The PDK used here is ASAP7 with modified .lib files: the timing, capacitance and power values were changed, while the .lef, .gds and wire RC files are unchanged. All results below are for the modified .lib, and differ from what the original PDK gives.

## src/rtl/fde_fetch_unit_if.sv

```systemverilog
// Program memory read port between the fetch unit (master) and program memory (slave).
interface fde_fetch_unit_if #(
    parameter int unsigned ADDR_WIDTH = 8
);
    logic                  mem_req;
    logic [ADDR_WIDTH-1:0] mem_addr;
    logic                  mem_ack;
    logic [7:0]            mem_rdata;

    modport master (
        output mem_req,
        output mem_addr,
        input  mem_ack,
        input  mem_rdata
    );

    modport slave (
        input  mem_req,
        input  mem_addr,
        output mem_ack,
        output mem_rdata
    );
endinterface

```

## src/rtl/fde_fetch_unit.sv

```systemverilog
// Fetch responder for the fetch/decode/execute sequencer: reads one instruction byte per
// fetch phase over a req/ack port, owns PC and IR, and stalls the sequencer until served.
module fde_fetch_unit #(
    parameter int unsigned           ADDR_WIDTH = 8,
    parameter logic [ADDR_WIDTH-1:0] RESET_PC   = '0,
    parameter logic [7:0]            NOP_OPCODE = 8'h00,
    parameter int unsigned           TIMEOUT    = 16
) (
    input  logic                  clk,
    input  logic                  rst_n,
    input  logic                  fetch,
    input  logic                  decode,
    input  logic                  execute,
    output logic                  fde_enable,
    fde_fetch_unit_if.master      bus,
    input  logic                  pc_load,
    input  logic [ADDR_WIDTH-1:0] pc_target,
    output logic [ADDR_WIDTH-1:0] pc,
    output logic [7:0]            instr,
    output logic                  instr_valid,
    output logic                  fetch_err
);

    localparam int unsigned       CntW   = (TIMEOUT > 1) ? $clog2(TIMEOUT) : 1;
    localparam logic [CntW-1:0]   CntMax = CntW'(TIMEOUT - 1);

    typedef enum logic [0:0] {StIdle, StReq} state_e;

    state_e                state_q, state_d;
    logic [ADDR_WIDTH-1:0] pc_q, pc_d;
    logic [7:0]            instr_q, instr_d;
    logic                  valid_q, valid_d;
    logic                  done_q, done_d;
    logic                  err_q, err_d;
    logic [CntW-1:0]       cnt_q, cnt_d;
    logic                  timeout_hit;

    // The decode strobe carries no state; kept only to complete the sequencer interface.
    logic unused_decode;
    assign unused_decode = decode;

    always_ff @(posedge clk or negedge rst_n) begin
        if (!rst_n) begin
            state_q <= StIdle;
            pc_q    <= RESET_PC;
            instr_q <= NOP_OPCODE;
            valid_q <= 1'b0;
            done_q  <= 1'b0;
            err_q   <= 1'b0;
            cnt_q   <= '0;
        end else begin
            state_q <= state_d;
            pc_q    <= pc_d;
            instr_q <= instr_d;
            valid_q <= valid_d;
            done_q  <= done_d;
            err_q   <= err_d;
            cnt_q   <= cnt_d;
        end
    end

    assign timeout_hit = (TIMEOUT != 0) && (cnt_q == CntMax);

    always_comb begin
        state_d = state_q;
        pc_d    = pc_q;
        instr_d = instr_q;
        valid_d = valid_q;
        done_d  = done_q;
        err_d   = 1'b0;
        cnt_d   = cnt_q;

        // One-hot strobes keep a jump and an ack from landing on the same edge.
        if (execute && pc_load) begin
            pc_d = pc_target;
        end

        unique case (state_q)
            StIdle: begin
                if (fetch && !done_q) begin
                    state_d = StReq;
                    valid_d = 1'b0;
                    cnt_d   = '0;
                end
            end
            StReq: begin
                if (bus.mem_ack) begin
                    instr_d = bus.mem_rdata;
                    valid_d = 1'b1;
                    pc_d    = pc_q + 1'b1;
                    done_d  = 1'b1;
                    state_d = StIdle;
                end else if (timeout_hit) begin
                    instr_d = NOP_OPCODE;
                    err_d   = 1'b1;
                    done_d  = 1'b1;
                    state_d = StIdle;
                end else begin
                    cnt_d = cnt_q + 1'b1;
                end
            end
            default: state_d = StIdle;
        endcase

        if (!fetch) begin
            done_d = 1'b0;
        end
    end

    always_comb begin
        bus.mem_req  = (state_q == StReq);
        bus.mem_addr = pc_q;
        fde_enable   = !(fetch && !done_q);
        pc           = pc_q;
        instr        = instr_q;
        instr_valid  = valid_q;
        fetch_err    = err_q;
    end

endmodule

```

## src/flat_wrapper.sv

```systemverilog
// flat-port wrapper written by rule: the top's interface ports become plain ports
module fde_fetch_unit_flat 
#(
    parameter int unsigned           ADDR_WIDTH = 8,
    parameter logic [ADDR_WIDTH-1:0] RESET_PC   = '0,
    parameter logic [7:0]            NOP_OPCODE = 8'h00,
    parameter int unsigned           TIMEOUT    = 16
)
  (clk, rst_n, fetch, decode, execute, fde_enable, pc_load, pc_target, pc, instr, instr_valid, fetch_err, bus_mem_req, bus_mem_addr, bus_mem_ack, bus_mem_rdata);
  fde_fetch_unit_if #(.ADDR_WIDTH(ADDR_WIDTH)) bus_i ();
  input  logic clk;
  input  logic rst_n;
  input  logic fetch;
  input  logic decode;
  input  logic execute;
  output logic fde_enable;
  input  logic pc_load;
  input  logic [ADDR_WIDTH-1:0] pc_target;
  output logic [ADDR_WIDTH-1:0] pc;
  output logic [7:0] instr;
  output logic instr_valid;
  output logic fetch_err;
  output wire logic [$bits(bus_i.mem_req)-1:0] bus_mem_req;
  output wire logic [$bits(bus_i.mem_addr)-1:0] bus_mem_addr;
  input wire logic [$bits(bus_i.mem_ack)-1:0] bus_mem_ack;
  input wire logic [$bits(bus_i.mem_rdata)-1:0] bus_mem_rdata;
  assign bus_mem_req = bus_i.mem_req;
  assign bus_mem_addr = bus_i.mem_addr;
  assign bus_i.mem_ack = bus_mem_ack;
  assign bus_i.mem_rdata = bus_mem_rdata;
  fde_fetch_unit #(.ADDR_WIDTH(ADDR_WIDTH), .RESET_PC(RESET_PC), .NOP_OPCODE(NOP_OPCODE), .TIMEOUT(TIMEOUT)) u_core (.clk(clk), .rst_n(rst_n), .fetch(fetch), .decode(decode), .execute(execute), .fde_enable(fde_enable), .bus(bus_i), .pc_load(pc_load), .pc_target(pc_target), .pc(pc), .instr(instr), .instr_valid(instr_valid), .fetch_err(fetch_err));
endmodule
```

## config.mk

```make
export PLATFORM = asap7
export DESIGN_NAME = fde_fetch_unit_flat
export DESIGN_NICKNAME = d
export VERILOG_FILES = /design/src/rtl/fde_fetch_unit_if.sv /design/src/rtl/fde_fetch_unit.sv /design/src/flat_wrapper.sv
export SDC_FILE = /design/constraint.sdc
export NUM_CORES = 1
export LEC_CHECK = 0
export ABC_AREA = 1
export BUFFER_PORTS_ARGS = -buffer_cell BUFx2_ASAP7_75t_R
export CAP_MARGIN = 25
export CORE_MARGIN = 1
export CORE_UTILIZATION = 32
export CORNER = WC
export DETAILED_ROUTE_END_ITERATION = 8
export GPL_TIMING_DRIVEN = 0
export HOLD_SLACK_MARGIN = 8.0
export RECOVER_POWER = 100
export SLEW_MARGIN = 10
export SYNTH_ARGS = -nofsm -noshare
export SYNTH_HDL_FRONTEND = slang
export SYNTH_SLANG_ARGS = --single-unit
export WC_NLDM_LIB_FILES = /design/modified/asap7sc7p5t_AO_RVT_SS_nldm_211120.lib /design/modified/asap7sc7p5t_INVBUF_RVT_SS_nldm_220122.lib /design/modified/asap7sc7p5t_OA_RVT_SS_nldm_211120.lib /design/modified/asap7sc7p5t_SIMPLE_RVT_SS_nldm_211120.lib /design/modified/asap7sc7p5t_SEQ_RVT_SS_nldm_220123.lib
```

## constraint.sdc

```tcl
# times in ps, capacitances in fF
create_clock -name clk -period 480 [get_ports clk]
set_input_delay 72 -clock clk [delete_from_list [all_inputs] [get_ports clk]]
set_output_delay 72 -clock clk [all_outputs]
set_load 3 [all_outputs]
```

## asap7_excerpts/config.mk

```make
# Excerpt of asap7/config.mk
# A value set with ?= is a default, which the design's own settings replace.
export DONT_USE_CELLS          = *x1p*_ASAP7* *xp*_ASAP7*
export DONT_USE_CELLS          += SDF* ICG*
export PLACE_DENSITY ?= 0.60
export MIN_ROUTING_LAYER       ?= M2
export MIN_CLK_ROUTING_LAYER   ?= M4
export MAX_ROUTING_LAYER       ?= M7
```

## asap7_excerpts/tech.lef

```lef
# Excerpt of asap7/lef/asap7_tech_1x_201209.lef
LAYER M1
  TYPE ROUTING ;
  DIRECTION VERTICAL ;
  PITCH 0.036 ;
  WIDTH 0.018 ;
END M1
LAYER M2
  TYPE ROUTING ;
  DIRECTION HORIZONTAL ;
  WIDTH 0.018 ;
  PITCH 0.045 0.036 ;
END M2
LAYER M3
  TYPE ROUTING ;
  DIRECTION VERTICAL ;
  PITCH 0.036 ;
  WIDTH 0.018 ;
END M3
LAYER M4
  TYPE ROUTING ;
  DIRECTION HORIZONTAL ;
  PITCH 0.048 ;
  WIDTH 0.024 ;
END M4
LAYER M5
  TYPE ROUTING ;
  DIRECTION VERTICAL ;
  PITCH 0.048 ;
  WIDTH 0.024 ;
END M5
LAYER M6
  TYPE ROUTING ;
  DIRECTION HORIZONTAL ;
  PITCH 0.064 ;
  WIDTH 0.032 ;
END M6
LAYER M7
  TYPE ROUTING ;
  DIRECTION VERTICAL ;
  PITCH 0.064 ;
  WIDTH 0.032 ;
  TYPE ROUTING ;
  DIRECTION VERTICAL ;
END M7
# Excerpt of asap7/lef/asap7sc7p5t_28_R_1x_220121a.lef
SITE asap7sc7p5t
  CLASS CORE ;
  SIZE 0.054 BY 0.270 ;
END asap7sc7p5t
```

## asap7_excerpts/setRC.tcl

```tcl
# Excerpt of asap7/setRC.tcl
# kohm/um and fF/um, for estimates until the routed wires are extracted.
set_layer_rc -layer M2 -resistance 4.62311E-02 -capacitance 1.84542E-01
set_layer_rc -layer M3 -resistance 3.63251E-02 -capacitance 1.53955E-01
set_layer_rc -layer M4 -resistance 2.03083E-02 -capacitance 1.89434E-01
set_layer_rc -layer M5 -resistance 1.93005E-02 -capacitance 1.71593E-01
set_layer_rc -layer M6 -resistance 1.18619E-02 -capacitance 1.76146E-01
set_layer_rc -layer M7 -resistance 1.25311E-02 -capacitance 1.47030E-01
set_wire_rc -signal -resistance 3.23151E-02 -capacitance 1.73323E-01
set_wire_rc -clock -resistance 5.13971E-02 -capacitance 1.44549E-01
```

## asap7_excerpts/modified/cells.lib

```liberty
/* modified .lib (not the original values) */
/* An excerpt, not the whole library; the values are the modified ones that the flow read. It holds,
   for a selection of cell families, the type with the most instances after synthesis (run 1). It
   also covers part of the worst setup path after layout (run 1). Some of that path's arcs have
   their delay table, with only the index points near the path's slews and loads. Further tables are
   examples, with their first few index points only. Units and nominal conditions, the same in each
   file, are given once. Other cells, attributes and tables are omitted. */
/* /design/modified/asap7sc7p5t_AO_RVT_SS_nldm_211120.lib (modified) */
library (asap7sc7p5t_AO_RVT_SS_nldm_211120) {
  delay_model : table_lookup;
  capacitive_load_unit (1,ff);
  leakage_power_unit : "1pW";
  time_unit : "1ps";
  voltage_unit : "1V";
  nom_voltage : 0.63;
  lu_table_template (delay_template_7x7_x1) {
    variable_1 : input_net_transition;
    variable_2 : total_output_net_capacitance;
  }
  cell (AOI21x1_ASAP7_75t_R) {
    area : 0.11664;
    leakage_power () {
      value : 1392.75;
    }
    pin (Y) {
      direction : output;
      function : "(!A1 * !B) + (!A2 * !B)";
      timing () {
        related_pin : "A1";
        timing_sense : negative_unate;
        timing_type : combinational;
        cell_rise (delay_template_7x7_x1) {
          index_1 ("5, 10");
          index_2 ("0.36, 0.72, 1.44");
          values ( \
            "12.8876, 15.5179, 20.5823", \
            "14.1597, 16.8092, 21.9469" \
          );
        }
      }
    }
    pin (A1) {
      direction : input;
      capacitance : 1.15298;
      rise_capacitance : 1.14331;
      fall_capacitance : 1.15298;
    }
    pin (A2) {
      direction : input;
      capacitance : 0.991594;
      rise_capacitance : 0.991594;
      fall_capacitance : 0.989075;
    }
    pin (B) {
      direction : input;
      capacitance : 1.19431;
      rise_capacitance : 1.19431;
      fall_capacitance : 1.19195;
    }
  }
}
/* /design/modified/asap7sc7p5t_INVBUF_RVT_SS_nldm_220122.lib (modified) */
library (asap7sc7p5t_INVBUF_RVT_SS_nldm_211120) {
  lu_table_template (delay_template_7x7_x1) {
    variable_1 : input_net_transition;
    variable_2 : total_output_net_capacitance;
  }
  cell (BUFx2_ASAP7_75t_R) {
    area : 0.0729;
    leakage_power () {
      value : 1603.02;
    }
    pin (Y) {
      direction : output;
      function : "A";
      timing () {
        related_pin : "A";
        timing_sense : positive_unate;
        timing_type : combinational;
        cell_rise (delay_template_7x7_x1) {
          index_1 ("10, 20, 40, 80, 160");
          index_2 ("1.44, 2.88, 5.76");
          values ( \
            "29.9868, 36.0532, 46.953", \
            "34.0826, 40.0943, 51.1175", \
            "41.8403, 47.8753, 58.9088", \
            "53.4586, 59.6636, 70.8417", \
            "69.4611, 76.0458, 87.3088" \
          );
        }
      }
    }
    pin (A) {
      direction : input;
      capacitance : 0.46598;
      rise_capacitance : 0.46598;
      fall_capacitance : 0.465865;
    }
  }
  cell (INVx1_ASAP7_75t_R) {
    area : 0.04374;
    leakage_power () {
      value : 700.086;
    }
    pin (Y) {
      direction : output;
      function : "!A";
    }
    pin (A) {
      direction : input;
      capacitance : 0.636643;
      rise_capacitance : 0.636643;
      fall_capacitance : 0.635923;
    }
  }
  cell (INVx2_ASAP7_75t_R) {
    area : 0.05832;
    pin (Y) {
      direction : output;
      function : "!A";
      timing () {
        related_pin : "A";
        timing_sense : negative_unate;
        timing_type : combinational;
        cell_rise (delay_template_7x7_x1) {
          index_1 ("20, 40, 80");
          index_2 ("1.44, 2.88");
          values ( \
            "24.2424, 32.573", \
            "32.0944, 43.7521", \
            "42.3987, 58.5493" \
          );
        }
      }
    }
    pin (A) {
      direction : input;
      capacitance : 1.2203;
      rise_capacitance : 1.2203;
      fall_capacitance : 1.21842;
    }
  }
}
/* /design/modified/asap7sc7p5t_OA_RVT_SS_nldm_211120.lib (modified) */
library (asap7sc7p5t_OA_RVT_SS_nldm_211120) {
  lu_table_template (delay_template_7x7_x1) {
    variable_1 : input_net_transition;
    variable_2 : total_output_net_capacitance;
  }
  power_lut_template (power_template_7x7_x1) {
    variable_1 : input_transition_time;
    variable_2 : total_output_net_capacitance;
  }
  cell (OAI22x1_ASAP7_75t_R) {
    area : 0.1458;
    leakage_power () {
      value : 2120.03;
    }
    pin (Y) {
      direction : output;
      function : "(!A1 * !A2) + (!B1 * !B2)";
      timing () {
        related_pin : "A1";
        timing_sense : negative_unate;
        timing_type : combinational;
        cell_rise (delay_template_7x7_x1) {
          index_1 ("5, 10, 20");
          index_2 ("0.72, 1.44");
          values ( \
            "15.5642, 20.3807", \
            "16.7702, 21.6391", \
            "19.1489, 23.994" \
          );
        }
      }
      internal_power () {
        related_pin : "B2";
        when : "(!A1 * A2 * !B1)";
        rise_power (power_template_7x7_x1) {
          index_1 ("5, 10");
          index_2 ("0.72, 1.44, 2.88");
          values ( \
            "0.299358, 0.300306, 0.301152", \
            "0.295708, 0.296193, 0.29825" \
          );
        }
      }
    }
    pin (A1) {
      direction : input;
      capacitance : 0.907463;
      rise_capacitance : 0.900218;
      fall_capacitance : 0.907463;
    }
    pin (A2) {
      direction : input;
      capacitance : 1.03481;
      rise_capacitance : 1.03481;
      fall_capacitance : 1.03296;
    }
    pin (B1) {
      direction : input;
      capacitance : 0.82816;
      rise_capacitance : 0.82816;
      fall_capacitance : 0.825853;
    }
    pin (B2) {
      direction : input;
      capacitance : 0.955392;
      rise_capacitance : 0.955392;
      fall_capacitance : 0.945236;
    }
  }
}
/* /design/modified/asap7sc7p5t_SIMPLE_RVT_SS_nldm_211120.lib (modified) */
library (asap7sc7p5t_SIMPLE_RVT_SS_nldm_211120) {
  lu_table_template (delay_template_7x7_x1) {
    variable_1 : input_net_transition;
    variable_2 : total_output_net_capacitance;
  }
  power_lut_template (power_template_7x7_x1) {
    variable_1 : input_transition_time;
    variable_2 : total_output_net_capacitance;
  }
  cell (AND2x2_ASAP7_75t_R) {
    area : 0.08748;
    leakage_power () {
      value : 1829.35;
    }
    pin (Y) {
      direction : output;
      function : "(A * B)";
      timing () {
        related_pin : "A";
        timing_sense : positive_unate;
        timing_type : combinational;
        cell_rise (delay_template_7x7_x1) {
          index_1 ("5, 10, 20");
          index_2 ("1.44, 2.88, 5.76");
          values ( \
            "30.8814, 37.0735, 47.9796", \
            "32.4376, 38.6267, 49.5404", \
            "35.2965, 41.4662, 52.3766" \
          );
        }
      }
    }
    pin (A) {
      direction : input;
      capacitance : 0.357997;
      rise_capacitance : 0.357997;
      fall_capacitance : 0.349723;
    }
    pin (B) {
      direction : input;
      capacitance : 0.39231;
      rise_capacitance : 0.39191;
      fall_capacitance : 0.39231;
    }
  }
  cell (NAND2x1_ASAP7_75t_R) {
    area : 0.08748;
    leakage_power () {
      value : 1601.24;
    }
    pin (Y) {
      direction : output;
      function : "(!A) + (!B)";
      timing () {
        related_pin : "A";
        timing_sense : negative_unate;
        timing_type : combinational;
        cell_rise (delay_template_7x7_x1) {
          index_1 ("5, 10");
          index_2 ("0.72, 1.44, 2.88");
          values ( \
            "16.1529, 21.2748, 31.3027", \
            "17.9272, 23.0931, 33.1626" \
          );
        }
      }
      internal_power () {
        related_pin : "B";
        rise_power (power_template_7x7_x1) {
          index_1 ("5, 10, 20");
          index_2 ("0.72, 1.44, 2.88");
          values ( \
            "0.191994, 0.197999, 0.202368", \
            "0.184109, 0.191628, 0.196836", \
            "0.177986, 0.182042, 0.189634" \
          );
        }
      }
    }
    pin (A) {
      direction : input;
      capacitance : 0.804662;
      rise_capacitance : 0.804662;
      fall_capacitance : 0.776405;
    }
    pin (B) {
      direction : input;
      capacitance : 0.804266;
      rise_capacitance : 0.804186;
      fall_capacitance : 0.804266;
    }
  }
  cell (NOR2x1_ASAP7_75t_R) {
    area : 0.08748;
    leakage_power () {
      value : 1163.18;
    }
    pin (Y) {
      direction : output;
      function : "(!A * !B)";
      timing () {
        related_pin : "A";
        timing_sense : negative_unate;
        timing_type : combinational;
        cell_rise (delay_template_7x7_x1) {
          index_1 ("5, 10");
          index_2 ("0.72, 1.44, 2.88");
          values ( \
            "23.5665, 31.4252, 46.971", \
            "26.3248, 34.2418, 49.8515" \
          );
        }
      }
    }
    pin (A) {
      direction : input;
      capacitance : 0.864989;
      rise_capacitance : 0.840045;
      fall_capacitance : 0.864989;
    }
    pin (B) {
      direction : input;
      capacitance : 0.879202;
      rise_capacitance : 0.879202;
      fall_capacitance : 0.877617;
    }
  }
  cell (TIEHIx1_ASAP7_75t_R) {
    area : 0.04374;
    leakage_power () {
      value : 1.15109;
    }
    pin (H) {
      direction : output;
      function : "1";
    }
  }
}
/* /design/modified/asap7sc7p5t_SEQ_RVT_SS_nldm_220123.lib (modified) */
library (asap7sc7p5t_SEQ_RVT_SS_nldm_220123) {
  lu_table_template (delay_template_7x7) {
    variable_1 : input_net_transition;
    variable_2 : total_output_net_capacitance;
  }
  power_lut_template (passive_power_template_7x1) {
    variable_1 : input_transition_time;
  }
  cell (DFFASRHQNx1_ASAP7_75t_R) {
    area : 0.37908;
    leakage_power () {
      value : 3163.47;
    }
    pin (QN) {
      direction : output;
      function : "IQN";
      timing () {
        related_pin : "CLK";
        timing_sense : non_unate;
        timing_type : rising_edge;
        cell_fall (delay_template_7x7) {
          index_1 ("40, 80");
          index_2 ("0.72, 1.44, 2.88");
          values ( \
            "135.465, 149.116, 169.867", \
            "151.548, 165.252, 186.004" \
          );
        }
      }
    }
    pin (CLK) {
      direction : input;
      capacitance : 0.420963;
      rise_capacitance : 0.420963;
      fall_capacitance : 0.420394;
      internal_power () {
        when : "(!D * !RESETN * !SETN * !QN)";
        rise_power (passive_power_template_7x1) {
          index_1 ("5, 10");
          values ( \
            "0.307789, 0.305509" \
          );
        }
      }
    }
    pin (D) {
      direction : input;
      capacitance : 0.511977;
      rise_capacitance : 0.511977;
      fall_capacitance : 0.506042;
    }
    pin (RESETN) {
      direction : input;
      capacitance : 0.682904;
      rise_capacitance : 0.682904;
      fall_capacitance : 0.680034;
    }
    pin (SETN) {
      direction : input;
      capacitance : 0.995618;
      rise_capacitance : 0.995618;
      fall_capacitance : 0.995123;
    }
    ff (IQN,IQNN) {
      clear : "!SETN";
      clocked_on : "CLK";
      next_state : "!D";
      preset : "!RESETN";
    }
  }
}
```

# results with the modified .lib
; ---- Yosys cells after proc, flatten, opt, wreduce, memory -nomap -nowiden
; Index checks and enable logic that the tools add are counted.
[word_totals]
register_bits = 24
input_bits = 23
out_inout_bits = 28
[classes]
add_sub_neg = 2
n_eq_ne = 7
n_mux = 23
n_bitwise = 1
n_reduce_logical = 9
[ops]
columns = operator, count
row1 = two-way mux 8 bit, 5
row2 = two-way mux 1 bit, 12
row3 = two-way mux 4 bit, 3
row4 = "adder 8 x 1 -> 8 bit, second input constant", 1
row5 = one-hot mux 4 bit (2 select lines), 1
row6 = "!= test 2 bit, second input constant", 3
row7 = AND reduction 2 bit, 3
row8 = "adder 4 x 1 -> 4 bit, second input constant", 1
row9 = "equality test 4 bit, second input constant", 1
row10 = "!= test 2 x 1 -> 1 bit, second input constant", 2
row11 = one-hot mux 1 bit (2 select lines), 2
row12 = "!= test 3 x 1 -> 1 bit, second input constant", 1
row13 = AND reduction 3 bit, 1
row14 = logical AND 1 bit, 2
row15 = zero test 1 bit, 2
row16 = nonzero test 2 bit, 1
row17 = NOT 1 bit, 1

; ---- Logic depth before layout (Yosys ltp)
; Gate-level depths: netlist (run 1).
[depth]
depth_word = 5
depth_mapped = 7
mapped_depth_nobuf = 6

; ---- Worst setup path after synthesis (run 1)
; Ideal clock, no wire load.
[synth_path]
path_kind = register to register
start = reg u_core.pc_q[1] (netlist: u_core.bus.mem_addr[1])
end = reg u_core.pc_q[5] (netlist: u_core.bus.mem_addr[5])
setup_ps = 54.0
arrival_time_ps = 414.1
required_ps = 426.0
setup_slack_ps = 11.9
path_stages_with_launch = 7
n_path_buf = 0
synth_period_minus_slack_ps = 468.1
path_cell_list = DFFASRHQNx1 INVx2 AND3x1 NAND2x1 NAND2x1 INVx1 OAI21x1
[synth_via]
elab_chain_len = 3
[synth_lines]
columns = item, line_no
row1 = from (decl), fde_fetch_unit.sv:30  ; logic [ADDR_WIDTH-1:0] pc_q, pc_d;
row2 = from (signal assigned), fde_fetch_unit.sv:53  ; pc_q <= pc_d;
row3 = adder 8 x 1 -> 8 bit, fde_fetch_unit.sv:90  ; pc_d = pc_q + 1'b1;
row4 = two-way mux 8 bit, fde_fetch_unit.sv:87  ; if (bus.mem_ack) begin
row5 = two-way mux 8 bit, fde_fetch_unit.sv:78  ; unique case (state_q)
row6 = via u_core.pc_d[5], fde_fetch_unit.sv:30
; The timed path passes the listed nets, and every way through them passes these cells.
; A chain may end at the register's enable or synchronous reset.

; ---- Final worst setup path (run 1)
[layout_path]
start = reg u_core.pc_q[1] (netlist: u_core.bus.mem_addr[1])
end = out pc[1]
[layout_lines]
columns = item, line_no
row1 = to (decl), flat_wrapper.sv:19  ; output logic [ADDR_WIDTH-1:0] pc;
; No word-level cell between the ends.

; ---- The excerpt's cells in the synthesized netlist (run 1)
[synth_cells_by_type]
columns = cell_type, count, area_um2
row1 = INVx1, 31, 1.356
row2 = DFFASRHQNx1, 24, 9.098
row3 = NAND2x1, 23, 2.012
row4 = OAI22x1, 12, 1.750
row5 = NOR2x1, 8, 0.700
row6 = BUFx2, 8, 0.583
row7 = AOI21x1, 7, 0.816
row8 = INVx2, 6, 0.350
row9 = AND2x2, 5, 0.437
row10 = TIEHIx1, 1, 0.044
row11 = other types (16), 42, 5.088
row12 = all cells, 167, 22.234

; ---- Worst setup path after layout (run 1), arc by arc
; Loads are pin plus wire capacitance. Wire resistance can move a delay away from a plain table lookup.
[layout_path_start]
path_kind = register to output
launch_clock_arrival_ps = 82.7
[layout_arcs]
columns = cell_type, arc, edges, wire_delay_in_ps, in_slew_ps, fanout, load_fF, arc_delay_ps
row1 = DFFASRHQNx1, CLK -> QN, rise -> fall, 0.0, 73.6, 2, 2.02, 171.0
row2 = INVx2, A -> Y, fall -> rise, 0.2, 75.7, 4, 2.64, 54.2
row3 = BUFx2, A -> Y, rise -> rise, 0.1, 65.9, 1, 0.49, 45.3
row4 = BUFx2, A -> Y, rise -> rise, 0.0, 14.0, 1, 3.25, 38.9
[layout_path_end]
arrival_time_ps = 392.9
required_ps = 408.0
setup_slack_ps = 15.1

# results with the modified .lib
==> results of run 1 <==
[critical path, stage by stage (launching register included)]
cell and delay, ps:
DFFASRHQNx1 171, INVx2 54, BUFx2 45, BUFx2 39
[state kept, by name, summed over array words and instances (netlist names)]
name and flops:
u_core.bus.mem_addr 8, u_core.done_q 1, u_core.instr 8, u_core.fetch_err 1
u_core.instr_valid 1, u_core.bus.mem_req 1, u_core.cnt_q 4
[synthesized netlist by cell type]
cell	number
AO21x1	2
OAI21x1	10
TIEHIx1	1
BUFx6f	1
BUFx2	8
BUFx12f	1
NOR2x2	1
INVx1	31
DFFASRHQNx1	24
INVx2	6
NOR3x1	1
OA21x2	7
AOI22x1	1
NAND3x1	4
NAND2x1	23
INVx4	1
BUFx4f	1
AND3x1	5
BUFx3	1
AOI21x1	7
NAND2x2	4
AND2x2	5
INVx3	1
OAI22x1	12
INVx8	1
NOR2x1	8
[worst paths after layout]
| check | endpoint | slack [ps] | cells past startpoint |
|---|---|---|---|
| min in group clk | u_core.bus.mem_addr[0]$_DFF_PN0_ | 14 | 4 |
| hold / removal | u_core.bus.mem_addr[6]$_DFF_PN0_ | 8 | 2 |
| setup / recovery | pc[1] | 15 | 3 |
| max in group asynchronous | u_core.cnt_q[1]$_DFFE_PN0P_ | 413 | 2 |
| setup reg to reg | u_core.bus.mem_addr[3]$_DFF_PN0_ | 22 | 6 |
| hold reg to reg | u_core.instr[4]$_DFFE_PN0P_ | 111 | 1 |
[cell type report]
type,count,share of cell area
multi-input cells,90,0.317
flip-flops and latches,24,0.294
repair buffers,77,0.187
inverters,40,0.0655
well taps,60,0.0565
plain buffers,11,0.0353
tie cells,24,0.0339
clock buffers,4,0.0108
[repair_timing]
item,in CTS,in global routing
setup endpoints to repair,12,5
hold endpoints to repair,38,1
resized for setup,2,1
pin swaps,0,0
hold buffers,15,1
setup buffers,7,5
[power by group through the flow]
stage	Clock (mW)	Combinational, mW	Sequential, mW
2_1_floorplan	0	0.0801	0.0943
3_3_place_gp	0	0.110	0.0960
3_5_place_dp	0	0.111	0.0960
4_1_cts	0.0253	0.123	0.0909
5_1_grt	0.0262	0.131	0.0911
6_report	0.0246	0.124	0.0902
[per-stage QoR]
stage	power, mW	cells	instance area, um2
floorplan	0.174	190	23.2
global placement	0.206	299	28.6
detailed placement	0.207	299	28.6
CTS	0.239	325	30.6
global route	0.248	330	31.0
finish	0.239	330	31.0
[cells by family (layout without fill, tap and decap cells)]
kind of cell / count (synthesis) / in the layout / synth area share
buf+inv: 52 / 132 / 0.144
simple gates: 51 / 51 / 0.230
compound gates: 39 / 39 / 0.214
flops: 24 / 24 / 0.409
other cells: 1 / 24 / 0.00197
[per-layer routing]
metal | part of all wire | wire length, um
M2 | 0.40 | 177
M3 | 0.47 | 207
M4 | 0.093 | 41
M5 | 0.034 | 15
M6 | 0 | 0
M7 | 0 | 0
==> metrics.csv, run 1 <==
stage,metric,value,unit
clock_network,CTS sink cnt,24,
power_and_ir_drop,Internal,156,uW
place,pre-CTS setup slack,4.19,ps
floorplan,Placeable Area,66.9,um2
synthesis,Mean Syn Cell Area,0.133,um2
sta,Rel. slew slack,0.415,
power_and_ir_drop,PD cells,7730,mW/mm2
route,Vias/cell,5.07,
power_and_ir_drop,VDD IR max,1760,uV
route,DR DRC count,0,
clock_network,Max Root-Sink Buffers,2,
sta,Least-Margin Pin Slew,187,ps
power_and_ir_drop,leakage,265,nW
clock_network,worst skew pair latency,83,ps
finish,Fill cells,389,
worst_setup_path,nature of the critical path startpoint,flop,
clock_network,root buf cell,BUFx2,
route,WL/cell,1.34,um
floorplan,Initial Util,0.332,
power_and_ir_drop,Switching Power,83.0,uW
synthesis,Yosys top cell area share,0.409,
floorplan,I/O pins,51,
finish,ant diodes,0,
finish,synthesis-to-layout area growth,39.2,%
finish,"most common cell after layout, fill and taps aside",BUFx2,
worst_setup_path,Worst Path Arrival,393,ps
synthesis,Mapped Cells,167,
global_routing,gr usage total,0.0523,
power_and_ir_drop,Reg power frac,0.377,
place,DP Wirelength,338,um
sta,RSZ-0062 raised after global routing,no,
clock_network,CTS tree,built,
global_routing,largest net degree at the start of global routing,25,
sta,period utilization,0.968,
route,Pre-antenna DRT Iters,2,
sta,Worst Slack Setup Final,15.1,ps
worst_setup_path,FF-to-FF Start,u_core.bus.mem_req$_DFF_PN0_,
global_routing,M4 usage,0.0191,
finish,Sequential Area,9.10,um2
worst_setup_path,CP endpoint kind,output port,
synthesis,"flops & latches, synth",24,
worst_setup_path,CP Class,reg -> out,
finish,share of cells above drive strength 1,0.437,
synthesis,synthesized area,22.2,um2
sta,Fin. Hold Viols,0,
floorplan,die outline width,10.3,um
worst_setup_path,Worst EP required,408,ps
clock_network,Num CTS Buffers,3,
finish,area occupied by multi-input gates,9.83,um2
global_routing,M3 Use GR,0.104,
floorplan,die area,107,um2
sta,FMAX,2150,MHz
sta,min cycle time layout,465,ps
sta,TNS Setup,0,ps
global_routing,first-pass GRT wire length,747,um
route,Total Wirelength,441,um
sta,skew final,9.19,ps
clock_network,Clock transition at path regs,74,ps
global_routing,vias in the first global route,1693,
worst_setup_path,Worst Path Max Fanout,4,
global_routing,GR Layer Usage M2,0.117,
floorplan,num rows,30,
route,DRT antenna net count,0,
synthesis,Syn. warnings,1,
finish,final net count,294,
sta,final hold slack,7.61,ps
worst_setup_path,Critical path origin,u_core.bus.mem_addr[1]$_DFF_PN0_,
finish,"commonest cells after routing, fill and taps aside","BUFx2, INVx1, NAND2x1, DFFASRHQNx1, TIEHIx1",
sta,Final Max Slew Viols,0,
route,DR vias,1673,
synthesis,synth top area cells,"DFFASRHQNx1, NAND2x1, OAI22x1",
power_and_ir_drop,Clk network pwr share,0.103,
synthesis,synth unique cells,26,
run,max cap viols,0,
finish,post-layout util,0.463,
place,gpl congestion,0.535,
synthesis,sequential fraction of the synthesis area,0.409,
place,IO Port Bufs,49,
route,initial DRC count,28,
synthesis,Synth area leader,DFFASRHQNx1,
floorplan,Die Ht,10.3,um
global_routing,GR Overflow Total,0,
min_path,HP Class,in -> async,
power_and_ir_drop,Comb power frac,0.520,
clock_network,H-tree lvl count,1,
sta,final setup fails,0,
run_status,status,completed,
global_routing,GR peak layer,M2,
power_and_ir_drop,sw frac,0.347,
Power figures use the tool's default switching activity.
==> inputs of run 2 (changes only) <==
--- a/config.mk
+++ b/config.mk
@@ -5,15 +5,16 @@
 export SDC_FILE = /design/constraint.sdc
 export NUM_CORES = 1
 export LEC_CHECK = 0
-export ABC_AREA = 1
+export ABC_AREA = 0
 export BUFFER_PORTS_ARGS = -buffer_cell BUFx2_ASAP7_75t_R
 export CAP_MARGIN = 25
 export CORE_MARGIN = 1
-export CORE_UTILIZATION = 32
+export CORE_UTILIZATION = 50
 export CORNER = WC
 export DETAILED_ROUTE_END_ITERATION = 8
 export GPL_TIMING_DRIVEN = 0
 export HOLD_SLACK_MARGIN = 8.0
+export PLACE_DENSITY = 0.8
 export RECOVER_POWER = 100
 export SLEW_MARGIN = 10
 export SYNTH_ARGS = -nofsm -noshare
# results with the modified .lib
==> run 2 against run 1 <==
First-iteration DRC count is 64% higher. Synthesized area shrank 19%. Synthesized cell count fell by 24%. Die area fell by 40%. Combinational power is essentially flat. Power fell by 1.0%. Flip-flop and latch count unchanged. Routed wire length up 0.23%. Critical path depth is 1 higher. The flow now finishes with violations (negative setup slack).
==> metrics.csv, run 2 <==
stage,metric,value,unit,change
clock_network,root buf cell,BUFx2,,unchanged
floorplan,die area,63.9,um2,was 107 um2
floorplan,Die Ht,8.00,um,was 10.3 um
run,max cap viols,0,,unchanged
finish,post-layout util,0.797,,was 0.463
worst_setup_path,Critical path origin,u_core.bus.mem_addr[2]$_DFF_PN0_,,was u_core.bus.mem_addr[1]$_DFF_PN0_
clock_network,H-tree lvl count,1,,unchanged
sta,Worst Slack Setup Final,-22.4,ps,was 15.1 ps
floorplan,Initial Util,0.534,,was 0.332
worst_setup_path,Worst R2R End,u_core.bus.mem_addr[7]$_DFF_PN0_,,was u_core.bus.mem_addr[3]$_DFF_PN0_
power_and_ir_drop,VDD IR max,3070,uV,was 1760 uV
worst_setup_path,Crit path top cell by count,OR3x1,,was BUFx2
finish,final net count,255,,was 294
synthesis,most frequent cell after synthesis,INVx1,,unchanged
synthesis,Yosys top cell area share,0.506,,was 0.409
route,DRT antenna net count,0,,unchanged
power_and_ir_drop,PD cells,8830,mW/mm2,was 7730 mW/mm2
clock_network,CTS tree,built,,unchanged
finish,Fill cells,155,,was 389
clock_network,Max Root-Sink Buffers,2,,unchanged
place,DP Wirelength,307,um,was 338 um
floorplan,die outline width,8.00,um,was 10.3 um
worst_setup_path,Reg2Reg Setup Slack,-22,ps,was 22 ps
global_routing,GR Overflow Total,0,,unchanged
worst_setup_path,FF-to-FF Start,u_core.bus.mem_addr[2]$_DFF_PN0_,,was u_core.bus.mem_req$_DFF_PN0_
sta,Final Max Slew Viols,0,,unchanged
power_and_ir_drop,leakage,222,nW,was 265 nW
worst_setup_path,R2R depth,4,,was 6
synthesis,Syn. warnings,1,,unchanged
worst_setup_path,CP endpoint kind,flop,,was output port
run_status,status,"complete, but fails checks",,was completed
sta,RSZ-0062 raised after global routing,yes,,was no
global_routing,largest net degree at the start of global routing,25,,unchanged
worst_setup_path,nature of the critical path startpoint,flop,,unchanged
min_path,HP Class,in -> reg,,was in -> async
finish,Sequential Area,9.10,um2,unchanged
finish,share of cells above drive strength 1,0.472,,was 0.437
synthesis,top_reg_cell synth,DFFASRHQNx1,,unchanged
sta,TNS Setup,-59.6,ps,was 0 ps
min_path,Worst Hold End,u_core.done_q$_DFFE_PN0P_,,
synthesis,synth top area cells,"DFFASRHQNx1, AO32x1, INVx1",,"was DFFASRHQNx1, NAND2x1, OAI22x1"
synthesis,Synth async-reset ratio,1.00,,unchanged
clock_network,CTS sink cnt,24,,unchanged
place,gpl congestion,0.502,,was 0.535
finish,"most common cell after layout, fill and taps aside",BUFx2,,unchanged
synthesis,"top cells by count, synth","INVx1, DFFASRHQNx1, BUFx2",,"was INVx1, DFFASRHQNx1, NAND2x1"
sta,Rel. slew slack,0.425,,was 0.415
min_path,Hold Path Origin,fetch,,
place,cell count after placement,241,,was 299
worst_setup_path,Worst Path Max Fanout,3,,was 4
worst_setup_path,CP Class,reg -> reg,,was reg -> out
global_routing,first-pass GRT wire length,701,um,was 747 um
sta,final setup fails,4,,was 0
sta,FMAX,1990,MHz,was 2150 MHz
worst_setup_path,worst-path cell chain,OR4x2 -> OR3x1 -> OA211x2 -> OR3x1,,was INVx2 -> BUFx2 -> BUFx2
sta,Least-Margin Pin Slew,184,ps,was 187 ps
clock_network,Num CTS Buffers,3,,unchanged
synthesis,Synth area leader,DFFASRHQNx1,,unchanged
synthesis,synthesized area,18.0,um2,was 22.2 um2
min_path,worst hold path depth,3,,
worst_setup_path,CP max stage delay,182,ps,was 171 ps
route,Pre-antenna DRT Iters,2,,unchanged
synthesis,Mean Syn Cell Area,0.142,um2,was 0.133 um2
sta,skew final,8.64,ps,was 9.19 ps
sta,min cycle time layout,502,ps,was 465 ps
global_routing,vias in the first global route,1577,,was 1693
worst_setup_path,Worst Path Arrival,592,ps,was 393 ps
clock_network,Clock transition at path regs,70,ps,was 74 ps
place,pre-CTS setup slack,-47.2,ps,was 4.19 ps
finish,Post-Layout Cell Count,273,,was 330
worst_setup_path,Worst EP required,570,ps,was 408 ps
route,Vias/cell,6.00,,was 5.07
synthesis,Mapped Cells,127,,was 167
finish,area occupied by multi-input gates,6.63,um2,was 9.83 um2
floorplan,I/O pins,51,,unchanged
place,IO Port Bufs,49,,unchanged
route,Total Wirelength,442,um,was 441 um
worst_setup_path,CP max-delay cell,DFFASRHQNx1,,unchanged
sta,period utilization,1.05,,was 0.968
floorplan,num rows,21,,was 30
route,initial DRC count,46,,was 28
run_status,violated checks,negative setup slack,,
floorplan,Placeable Area,33.7,um2,was 66.9 um2
finish,synthesis-to-layout area growth,49.2,%,was 39.2%
route,DR vias,1637,,was 1673
synthesis,synth unique cells,27,,was 26
synthesis,sequential fraction of the synthesis area,0.506,,was 0.409
synthesis,"flops & latches, synth",24,,unchanged
route,WL/cell,1.62,um,was 1.34 um
sta,Fin. Hold Viols,0,,unchanged
route,DR DRC count,0,,unchanged
clock_network,worst skew pair latency,82,ps,was 83 ps
finish,ant diodes,0,,unchanged
global_routing,gr usage total,0.0821,,was 0.0523
finish,"commonest cells after routing, fill and taps aside","BUFx2, DFFASRHQNx1, TIEHIx1, INVx1, BUFx3",,"was BUFx2, INVx1, NAND2x1, DFFASRHQNx1, TIEHIx1"
sta,final hold slack,11.0,ps,was 7.61 ps
run 2: cell types whose count changed in the layout (fill, tap and decap cells not counted), moves of 5 or more:
cell,change
AO21x1,+10
AO32x1,+13
INVx1,-9
INVx2,-6
NAND2x1,-20
OA21x2,-5
OAI21x1,-9
OAI22x1,-10
OR3x1,+5
run 2: worst max-delay path by stage:
stage / endpoint
6_report: u_core.bus.mem_addr[7]$_DFF_PN0_
3_5_place_dp: u_core.bus.mem_addr[7]$_DFF_PN0_
3_3_place_gp: u_core.bus.mem_addr[7]$_DFF_PN0_
4_1_cts: u_core.bus.mem_addr[7]$_DFF_PN0_
2_1_floorplan: u_core.bus.mem_addr[7]$_DFF_PN0_
5_1_grt: u_core.bus.mem_addr[7]$_DFF_PN0_
run 2: kinds of logic (layout without fill, tap and decap cells):
kind of cell / Yosys count / in the layout / share of synthesized area
buf+inv: 40 / 121 / 0.126
xor+xnor: 1 / 1 / 0.00892
simple gates: 23 / 23 / 0.121
other cells: 1 / 24 / 0.00243
flops: 24 / 24 / 0.506
compound gates: 38 / 38 / 0.236
run 2: through the flow:
stage / power (mW) / area, um2
after floorplan: 0.160 / 19.0
after global placement: 0.188 / 23.8
after detailed placement: 0.190 / 23.8
after CTS: 0.230 / 26.3
after global routing: 0.244 / 26.8
final: 0.237 / 26.8
run 2: cell type report:
type | count | share of cell area
Buffer | 15 | 0.0467
Clock buffer | 4 | 0.0125
Inverter | 25 | 0.0446
Multi-Input combinational cell | 62 | 0.247
Sequential cell | 24 | 0.339
Tap cell | 42 | 0.0457
Tie cell | 24 | 0.0391
Timing Repair Buffer | 77 | 0.225
run 2: metal layers:
metal / wire (um) / GRT usage / vias up / share of wire
M1: - / - / 614 / -
M2: 135 / 0.176 / 845 / 0.31
M3: 221 / 0.166 / 147 / 0.50
M4: 55 / 0.0251 / 31 / 0.12
M5: 29 / 0.0362 / 0 / 0.066
M6: 0 / 0 / 0 / 0
M7: 0 / 0 / - / 0
run 2: what timing repair did:
item                                   4_1_cts  5_1_grt
hold buffers                                10        2
gates cloned                                 0        0
resized for setup                           13       10
setup endpoints to repair                   16       12
pin swaps                                    8        1
setup buffers                               12        4
endpoints found under the hold margin       33        2
run 2: worst max-delay path: cells and delay by family, from the launching register on:
kind / cells / cell delay [ps]
and+or+nand+nor: 3 / 275
DFF: 1 / 182
AOI/OAI and AO/OA: 1 / 52
run 2: where the power goes:
| part | switching, mW | internal, mW | total, mW | leakage, nW |
|---|---|---|---|---|
| clock network | 0.0132 | 0.0109 | 0.0241 | 4.01 |
| logic | 0.0537 | 0.0722 | 0.126 | 176 |
| registers | 0.00566 | 0.0810 | 0.0867 | 42.5 |
| total | 0.0726 | 0.164 | 0.237 | 222 |
==> inputs of run 3 (changes only) <==
--- a/config.mk
+++ b/config.mk
@@ -15,7 +15,6 @@
 export GPL_TIMING_DRIVEN = 0
 export HOLD_SLACK_MARGIN = 8.0
 export PLACE_DENSITY = 0.8
-export RECOVER_POWER = 100
 export SLEW_MARGIN = 10
 export SYNTH_ARGS = -nofsm -noshare
 export SYNTH_HDL_FRONTEND = slang
# results with the modified .lib
==> run 3 against run 2 <==
Power up 0.65%. Setup slack worse by 0.21 ps. Sequential power grew 0.7%. Critical path depth is the same. Global-route usage unchanged. Design area grew 0.43%. The flow still finishes with violations (negative setup slack). Clock power about the same. Critical path type unchanged. Highest routed layer unchanged. Clock-buffer cell count is the same.
==> metrics.csv, run 3 (same netlist as run 2, synthesis figures left out) <==
stage,metric,value,unit,change
run_status,status,"complete, but fails checks",,unchanged
run_status,violated checks,negative setup slack,,unchanged
worst_setup_path,nature of the critical path startpoint,flop,,unchanged
sta,TNS Setup,-39.8,ps,was -59.6 ps
sta,skew final,8.63,ps,was 8.64 ps
sta,Worst Slack Setup Final,-22.6,ps,was -22.4 ps
min_path,Hold Path Origin,fetch,,unchanged
finish,final net count,255,,unchanged
worst_setup_path,R2R depth,4,,unchanged
route,max layer used,M5,,unchanged
route,wl on M2,134,um,was 135 um
worst_setup_path,CP endpoint kind,flop,,unchanged
route,M4 WL,56,um,was 55 um
route,M3 WL post-DR,221,um,unchanged
finish,Post-Layout Cell Count,273,,unchanged
floorplan,Die Ht,8.00,um,unchanged
sta,Fin. Hold Viols,0,,unchanged
global_routing,largest net degree at the start of global routing,25,,unchanged
run,max cap viols,0,,unchanged
place,DP Area,23.8,um2,unchanged
worst_setup_path,Worst R2R End,u_core.bus.mem_addr[7]$_DFF_PN0_,,unchanged
clock_network,Num CTS Buffers,3,,unchanged
finish,share of cells above drive strength 1,0.494,,was 0.472
sta,Rel. slew slack,0.425,,unchanged
route,DR vias,1639,,was 1637
finish,"most common cell after layout, fill and taps aside",BUFx2,,unchanged
finish,ant diodes,0,,unchanged
route,initial DRC count,46,,unchanged
sta,FMAX,1990,MHz,about the same
worst_setup_path,critical path endpoint,u_core.bus.mem_addr[7]$_DFF_PN0_,,unchanged
floorplan,I/O pins,51,,unchanged
floorplan,Initial Util,0.534,,unchanged
sta,final hold slack,11.0,ps,about the same
worst_setup_path,Worst EP required,570,ps,about the same
clock_network,CTS sink cnt,24,,unchanged
place,gpl congestion,0.502,,unchanged
route,WL/cell,1.62,um,unchanged
floorplan,die outline width,8.00,um,unchanged
place,DP Wirelength,307,um,unchanged
power_and_ir_drop,leakage,226,nW,was 222 nW
floorplan,num rows,21,,unchanged
place,cell count after placement,241,,unchanged
global_routing,GR Overflow Total,0,,unchanged
route,DRT antenna net count,0,,unchanged
worst_setup_path,Critical path origin,u_core.bus.mem_addr[2]$_DFF_PN0_,,unchanged
power_and_ir_drop,PD cells,8850,mW/mm2,was 8830 mW/mm2
worst_setup_path,Reg2Reg Setup Slack,-23,ps,was -22 ps
clock_network,worst skew pair latency,82,ps,about the same
finish,synthesis-to-layout area growth,49.9,%,was 49.2%
global_routing,gr usage total,0.0821,,unchanged
power_and_ir_drop,VDD IR max,3080,uV,was 3070 uV
clock_network,CTS tree,built,,unchanged
clock_network,Max Root-Sink Buffers,2,,unchanged
worst_setup_path,CP Class,reg -> reg,,unchanged
place,IO Port Bufs,49,,unchanged
min_path,HP Class,in -> reg,,unchanged
clock_network,H-tree lvl count,1,,unchanged
sta,period utilization,1.05,,about the same
route,Vias/cell,6.00,,about the same
sta,RSZ-0062 raised after global routing,yes,,unchanged
route,Pre-antenna DRT Iters,2,,unchanged
route,DR DRC count,0,,unchanged
global_routing,vias in the first global route,1577,,unchanged
floorplan,die area,63.9,um2,unchanged
worst_setup_path,FF-to-FF Start,u_core.bus.mem_addr[2]$_DFF_PN0_,,unchanged
sta,final setup fails,3,,was 4
worst_setup_path,Worst Path Arrival,592,ps,about the same
clock_network,root buf cell,BUFx2,,unchanged
sta,Final Max Slew Viols,0,,unchanged
finish,"commonest cells after routing, fill and taps aside","BUFx2, DFFASRHQNx1, TIEHIx1, BUFx3, INVx1",,"was BUFx2, DFFASRHQNx1, TIEHIx1, INVx1, BUFx3"
floorplan,Placeable Area,33.7,um2,unchanged
finish,final instance area,26.9,um2,was 26.8 um2
clock_network,Clock transition at path regs,70,ps,about the same
sta,min cycle time layout,503,ps,was 502 ps
global_routing,first-pass GRT wire length,701,um,unchanged
worst_setup_path,Worst Path Max Fanout,3,,unchanged
route,Total Wirelength,442,um,unchanged
sta,Least-Margin Pin Slew,184,ps,unchanged
==> run 3: cell types whose count changed in the layout (fill, tap and decap cells not counted) <==
cell,previous run,this run
INVx1,21,16
BUFx3,15,18
BUFx2,75,72
INVx2,1,6
==> run 3: cell type report <==
cell class	count	area [um2]
flip-flops and latches	24	9.10
fillers	149	6.74
multi-input cells	62	6.63
repair buffers	77	6.07
plain buffers	15	1.27
inverters	25	1.27
well taps	42	1.22
tie cells	24	1.05
clock buffers	4	0.335
==> run 3: worst min-delay path by stage <==
stage / to / slack, ps / cells after the start
after global routing: u_core.done_q$_DFFE_PN0P_ / 12 / 3
after floorplan: u_core.bus.mem_addr[0]$_DFF_PN0_ / 31 / 0
final: u_core.done_q$_DFFE_PN0P_ / 11 / 3
after CTS: u_core.instr[1]$_DFFE_PN0P_ / 9 / 2
after global placement: u_core.bus.mem_addr[2]$_DFF_PN0_ / 95 / 1
after detailed placement: u_core.bus.mem_addr[2]$_DFF_PN0_ / 96 / 1
==> run 3: stage by stage <==
stage	total power, mW	worst slack, ps	utilization
floorplan	0.160	-23.5	-
global placement	0.188	-42.1	0.706
detailed placement	0.190	-47.2	0.706
CTS	0.230	-19.1	0.780
global route	0.245	-29.6	0.800
finish	0.238	-22.6	0.800
==> run 3: worst max-delay path, cell delays in order, from the launching register on <==
cell	delay [ps]
DFFASRHQNx1	182
OR4x2	129
OR3x1	79
OA211x2	52
OR3x1	67
==> run 3: repair_timing <==
item                                    CTS  global route
endpoints found under the setup margin   16            12
gates resized for setup                  13            10
endpoints found under the hold margin    33             2
hold buffers                             10             2
pin swaps                                 8             1
cloned                                    0             0
setup buffers                            12             4
==> run 3: report_power, final <==
part | internal [mW] | switching (mW)
combinational | 0.0732 | 0.0537
sequential | 0.0810 | 0.00620
clock | 0.0109 | 0.0132
==> run 3: metal layers <==
layer,vias to the layer above,GRT usage
M7,-,0
M6,0,0
M5,0,0.0362
M4,31,0.0251
M3,148,0.166
M2,846,0.176
M1,614,-
